File: src/rtl/clock_pkg.sv
// Shared types and constants for the clock controller.
// FSM state encoding, digit limits and hour wrap helper.
package clock_pkg;

  typedef enum logic [1:0] {
    ST_RUN      = 2'b00,
    ST_SET_HOUR = 2'b01,
    ST_SET_MIN  = 2'b10
  } state_t;

  localparam logic [4:0] HOUR_MAX     = 5'd23;
  localparam logic [3:0] BCD_TENS_MAX = 4'd5;
  localparam logic [3:0] BCD_ONES_MAX = 4'd9;

  // Out-of-range hours also wrap to 0.
  function automatic logic [4:0] hour_next(input logic [4:0] h);
    return (h >= HOUR_MAX) ? 5'd0 : h + 5'd1;
  endfunction

endpackage

File: src/rtl/bcd60_counter.sv
// Two-digit BCD mod-60 counter with sync clear and carry-out.
// Ports: clk, rst_n, inc, clr -> tens, ones (registered), carry (comb).
module bcd60_counter
  import clock_pkg::*;
#(
  parameter logic [3:0] TENS_INIT = 4'd0,
  parameter logic [3:0] ONES_INIT = 4'd0
) (
  input  logic       clk,
  input  logic       rst_n,
  input  logic       inc,
  input  logic       clr,
  output logic [3:0] tens,
  output logic [3:0] ones,
  output logic       carry
);

  logic [3:0] tens_q, tens_d;
  logic [3:0] ones_q, ones_d;
  logic       at_max;

  always_comb begin
    tens_d = tens_q;
    ones_d = ones_q;
    at_max = (tens_q >= BCD_TENS_MAX)
          && (ones_q >= BCD_ONES_MAX);
    carry  = inc && at_max && !clr;
    if (clr) begin
      tens_d = 4'd0;
      ones_d = 4'd0;
    end else if (inc) begin
      if (ones_q >= BCD_ONES_MAX) begin
        ones_d = 4'd0;
        tens_d = (tens_q >= BCD_TENS_MAX)
               ? 4'd0 : tens_q + 4'd1;
      end else begin
        ones_d = ones_q + 4'd1;
      end
    end
  end

  always_ff @(posedge clk or negedge rst_n) begin
    if (!rst_n) begin
      tens_q <= TENS_INIT;
      ones_q <= ONES_INIT;
    end else begin
      tens_q <= tens_d;
      ones_q <= ones_d;
    end
  end

  assign tens = tens_q;
  assign ones = ones_q;

endmodule

File: src/rtl/clock_ctrl.sv
// Time-keeping, set-time FSM and display scan/mode control.
// In: clk, rst_n, ticks, buttons. Out: BCD sec/min, hour, control, flags, set_state.
module clock_ctrl
  import clock_pkg::*;
#(
  parameter logic [4:0] HOUR_INIT = 5'd0,
  parameter logic [5:0] MIN_INIT  = 6'd0
) (
  input  logic       clk,
  input  logic       rst_n,
  input  logic       tick_1hz,
  input  logic       tick_scan,
  input  logic       btn_set,
  input  logic       btn_inc,
  input  logic       btn_mode,
  input  logic       btn_disp,
  output logic [3:0] sec1,
  output logic [3:0] sec2,
  output logic [3:0] min1,
  output logic [3:0] min2,
  output logic [4:0] hour,
  output logic [1:0] control,
  output logic       change_mode,
  output logic       to_sec,
  output logic [1:0] set_state
);

  localparam logic [3:0] MIN_TENS = 4'(MIN_INIT / 6'd10);
  localparam logic [3:0] MIN_ONES = 4'(MIN_INIT % 6'd10);

  state_t     state_q, state_d;
  logic [4:0] hour_q, hour_d;
  logic [1:0] control_q, control_d;
  logic       change_mode_q, change_mode_d;
  logic       to_sec_q, to_sec_d;

  logic is_run, is_set_hour, is_set_min;
  logic sec_inc, sec_clr, sec_carry;
  logic min_inc, min_carry;

  assign is_run      = (state_q == ST_RUN);
  assign is_set_hour = (state_q == ST_SET_HOUR);
  assign is_set_min  = (state_q == ST_SET_MIN);

  // A concurrent btn_set wins over btn_inc.
  assign sec_inc = is_run && tick_1hz;
  assign sec_clr = is_set_min && btn_set;
  assign min_inc = (is_run && sec_carry)
                || (is_set_min && btn_inc && !btn_set);

  bcd60_counter #(
    .TENS_INIT (4'd0),
    .ONES_INIT (4'd0)
  ) u_sec (
    .clk   (clk),
    .rst_n (rst_n),
    .inc   (sec_inc),
    .clr   (sec_clr),
    .tens  (sec2),
    .ones  (sec1),
    .carry (sec_carry)
  );

  bcd60_counter #(
    .TENS_INIT (MIN_TENS),
    .ONES_INIT (MIN_ONES)
  ) u_min (
    .clk   (clk),
    .rst_n (rst_n),
    .inc   (min_inc),
    .clr   (1'b0),
    .tens  (min2),
    .ones  (min1),
    .carry (min_carry)
  );

  always_comb begin
    state_d       = state_q;
    hour_d        = hour_q;
    control_d     = control_q;
    change_mode_d = change_mode_q ^ btn_mode;
    to_sec_d      = to_sec_q ^ btn_disp;
    if (tick_scan) control_d = control_q + 2'd1;
    case (state_q)
      ST_RUN: begin
        // Minute wrap only reaches the hour while running.
        if (min_carry) hour_d = hour_next(hour_q);
        if (btn_set) state_d = ST_SET_HOUR;
      end
      ST_SET_HOUR: begin
        if (btn_set) state_d = ST_SET_MIN;
        else if (btn_inc) hour_d = hour_next(hour_q);
      end
      ST_SET_MIN: begin
        if (btn_set) state_d = ST_RUN;
      end
      default: state_d = ST_RUN;
    endcase
    if (hour_d > HOUR_MAX) hour_d = 5'd0;
  end

  always_ff @(posedge clk or negedge rst_n) begin
    if (!rst_n) begin
      state_q       <= ST_RUN;
      hour_q        <= HOUR_INIT;
      control_q     <= 2'd0;
      change_mode_q <= 1'b0;
      to_sec_q      <= 1'b0;
    end else begin
      state_q       <= state_d;
      hour_q        <= hour_d;
      control_q     <= control_d;
      change_mode_q <= change_mode_d;
      to_sec_q      <= to_sec_d;
    end
  end

  assign hour        = hour_q;
  assign control     = control_q;
  assign change_mode = change_mode_q;
  assign to_sec      = to_sec_q;
  assign set_state   = state_q;

endmodule
File: config.mk
export PLATFORM = asap7
export DESIGN_NAME = clock_ctrl
export DESIGN_NICKNAME = d
export VERILOG_FILES = /design/src/rtl/clock_pkg.sv /design/src/rtl/bcd60_counter.sv /design/src/rtl/clock_ctrl.sv
export SDC_FILE = /design/constraint.sdc
export NUM_CORES = 1
export LEC_CHECK = 0
export ABC_AREA = 1
export BUFFER_PORTS_ARGS = -buffer_cell BUFx2_ASAP7_75t_R
export CORE_UTILIZATION = 45
export CORNER = TC
export CTS_BUF_LIST = BUFx16f_ASAP7_75t_R
export DETAILED_ROUTE_END_ITERATION = 8
export PLACE_DENSITY = 0.71
export SLEW_MARGIN = 15
export SYNTH_ARGS = -nofsm -noshare
export SYNTH_HDL_FRONTEND = slang
export SYNTH_SLANG_ARGS = --single-unit
File: constraint.sdc
# times in ps, capacitances in fF
create_clock -name clk -period 270 [get_ports clk]
set_input_delay 27 -clock clk [delete_from_list [all_inputs] [get_ports clk]]
set_output_delay 27 -clock clk [all_outputs]
set_load 2 [all_outputs]
==> flow_metrics.tcl <==
set metrics [dict create \
    swShare_pct 42.1 \
    synthCells 187 \
    ys_ff_latch 25 \
    clk_pin_slew_ps 13 \
    drt-initial-drc-count 31 \
    cts_root_buffer "BUFx16f" \
    finalHoldViolCount 0 \
    grt_use_total_pct 6.60 \
    r2r_end "hour[4]$_DFF_PN0_" \
    max_freq_ghz 3.84 \
    outcome "finished, final reports clean" \
    power.switching_mw 0.362 \
    yosysSeqAreaShare_pct 38.7 \
    grt_pass1_wl_um 748 \
    start_util_pct 45.7 \
    fin_skew_ps 2.57 \
    ant_nets 0 \
    antenna_cells 0 \
    wl_m2_um 161 \
    synth_area_um2 24.5 \
    hold_buffers 0 \
    wl_um 439 \
    p_int_mw 0.496 \
    relSlewSlack_pct 64.9 \
    cp-end-kind "flip-flop" \
    p_per_area_nw_per_um2 26500 \
    grt_pass1_vias 1754 \
    setup_viol 0 \
    finalCritPeriodShare_pct 96.4 \
    tightest_slew_ps 112 \
    htreeDepth 1 \
    globalplace.congestion 0.519 \
    yosysWarnings 1 \
    rsz0062_at_grt "false" \
    die_x_um 9.38 \
    synth_top_cell_area_share_pct 38.7 \
    port_buffers 32 \
    ioPinCount 35 \
    startpoint_type "flip-flop" \
    pwr-share-comb_pct 60.8 \
    syn2layout_area_growth_pct 32.3 \
    dpl.hpwl_um 363 \
    drt-vias-per-instance 5.51 \
    hold_path_class "in -> async" \
    coreArea_um2 53.5 \
    overflow 0 \
    worstPathRequired_ps 289 \
    route.m3.wl_um 213 \
    routed-wl-m4_um 47 \
    cts_tree "done" \
    pwr-share-clk_pct 13.9 \
    wire_per_inst_um 1.36 \
    finalNonFillerCells 323 \
    vias 1779 \
    r2r_slack_ps 10 \
    drt_pass1_iterations 3 \
    grt_max_degree 26 \
    fin_nets 278 \
    row_count 27 \
    maxCapViolations 0 \
    die-area_um2 87.9 \
    synthDistinctLibCells 28 \
    synth_top_cell_by_area "DFFASRHQNx1" \
    rr_startpoint "set_state[1]$_DFFE_PN0P_" \
    chipHeight_um 9.38 \
    crit_type "reg -> reg" \
    cts_buffers 3 \
    power_frac_seq_pct 25.3 \
    rr_worst_depth 10 \
    cts_sinks 25 \
    finalSetupTns_ps 0 \
    dp_cells 317 \
    fin_util_pct 60.5 \
    cts.path.max_buffers 2 \
    drive_gt1_share_pct 35.3 \
    ir_drop_mv 5.86 \
    drv_slew 0 \
    drc 0 \
    post-route-min-period_ps 260 \
    synthTopCellsByArea "DFFASRHQNx1, AOI21x1, NOR2x1, INVx1, NAND2x1" \
    arrival_ps 280 \
    p_leak_nw 23.9 \
    syn_area_per_cell_um2 0.131 \
    clock_latency_ps 38 \
    crit_fanout 5 \
]
[metal layers]
metal  part of all wire (%)  track usage, %
M2                       37            14.3
M3                       49            13.1
M4                       11            2.63
M5                      3.6            2.21
M6                        0               0
M7                        0               0
[state kept, by name (all words and copies together), names as in the netlist]
register	count
change_mode	1
control	2
hour	5
set_state	2
to_sec	1
u_min.ones	4
u_min.tens	3
u_sec.ones	4
u_sec.tens	3
[cells in the final DEF, fill, tap and decap left out, types with 7 or more instances in the layout]
| master | synthesis | layout |
|---|---|---|
| AND2x2 | 8 | 8 |
| AND3x1 | 7 | 7 |
| AO21x1 | 10 | 10 |
| AOI21x1 | 17 | 17 |
| BUFx2 | 3 | 32 |
| BUFx3 | 0 | 22 |
| DFFASRHQNx1 | 25 | 25 |
| INVx1 | 33 | 32 |
| INVx2 | 5 | 7 |
| NAND2x1 | 15 | 15 |
| NOR2x1 | 19 | 19 |
| OAI21x1 | 11 | 11 |
| TIEHIx1 | 1 | 25 |
[power by group through the flow]
| stage | clock network (mW) | registers [mW] | logic (mW) |
|---|---|---|---|
| detailed placement | 0 | 0.220 | 0.522 |
| finish | 0.119 | 0.217 | 0.521 |
| global placement | 0 | 0.219 | 0.519 |
| CTS | 0.121 | 0.218 | 0.523 |
| global route | 0.124 | 0.221 | 0.548 |
| floorplan | 0 | 0.238 | 0.355 |
[critical path, stage by stage (launching register included)]
cell	delay, ps
DFFASRHQNx1	59
BUFx6f	27
INVx5	11
NAND2x2	11
NOR2x2	14
AOI21x1	21
NOR2x2	24
NOR2x1	15
OAI21x1	33
INVx2	13
NOR2x1	11
[worst max path at each step]
| stage | from | endpoint | slack [ps] | cells after the start |
|---|---|---|---|---|
| 3_3_place_gp | set_state[0]$_DFFE_PN0P_ | hour[2]$_DFF_PN0_ | 8 | 8 |
| 5_1_grt | set_state[1]$_DFFE_PN0P_ | hour[3]$_DFF_PN0_ | 0.2 | 11 |
| 6_report | set_state[1]$_DFFE_PN0P_ | hour[4]$_DFF_PN0_ | 10 | 10 |
| 2_1_floorplan | set_state[1]$_DFFE_PN0P_ | hour[1]$_DFF_PN0_ | -23 | 8 |
| 4_1_cts | set_state[1]$_DFFE_PN0P_ | hour[3]$_DFF_PN0_ | 8 | 11 |
| 3_5_place_dp | set_state[1]$_DFFE_PN0P_ | hour[2]$_DFF_PN0_ | 5 | 9 |
[synthesized netlist by cell type (all sizes together)]
master,instances
BUF,4
XOR2,4
NAND3,3
AND2,8
OR3,3
DFFASRHQN,25
OA21,4
NAND2,19
AOI21,17
XNOR2,3
AND3,7
OAI22,3
INV,40
AO22,1
TIEHI,1
AO21,10
AOI22,1
OAI21,11
NOR2,21
TIELO,1
OR4,1
[kinds of logic after synthesis]
group | after synthesis | share of synthesized area [%]
xor gates and xnor gates | 7 | 4.59
buffers and inverters | 44 | 9.77
AOI/OAI and AO/OA | 47 | 21.5
and+or+nand+nor | 62 | 25.1
DFF | 25 | 38.7
other | 2 | 0.357
[layout make-up]
type	instances	area [um2]
fill	332	21.1
sequential	25	9.48
clock buffer	3	0.962
tie	27	1.18
inverter	40	1.92
tap	54	1.57
multi-input combinational	116	12.5
clock inverter	1	0.0583
timing repair buffer	57	4.69
[through the flow]
step	hold slack, ps	setup slack (ps)	area [um2]	power, mW
after floorplan	5.84	-23.0	25.6	0.593
after global placement	49.9	8.10	31.2	0.737
after detailed placement	50.3	4.73	31.2	0.741
after CTS	9.38	8.37	32.2	0.862
after global routing	11.2	0.166	32.4	0.893
final	7.57	9.61	32.4	0.858
[what timing repair did]
item / CTS / global route
endpoints found under the setup margin: 0 / 4
hold endpoints to repair: 0 / 0
resized for setup: 0 / 1
setup buffers: 0 / 2
(Power assumes the default switching activity.)
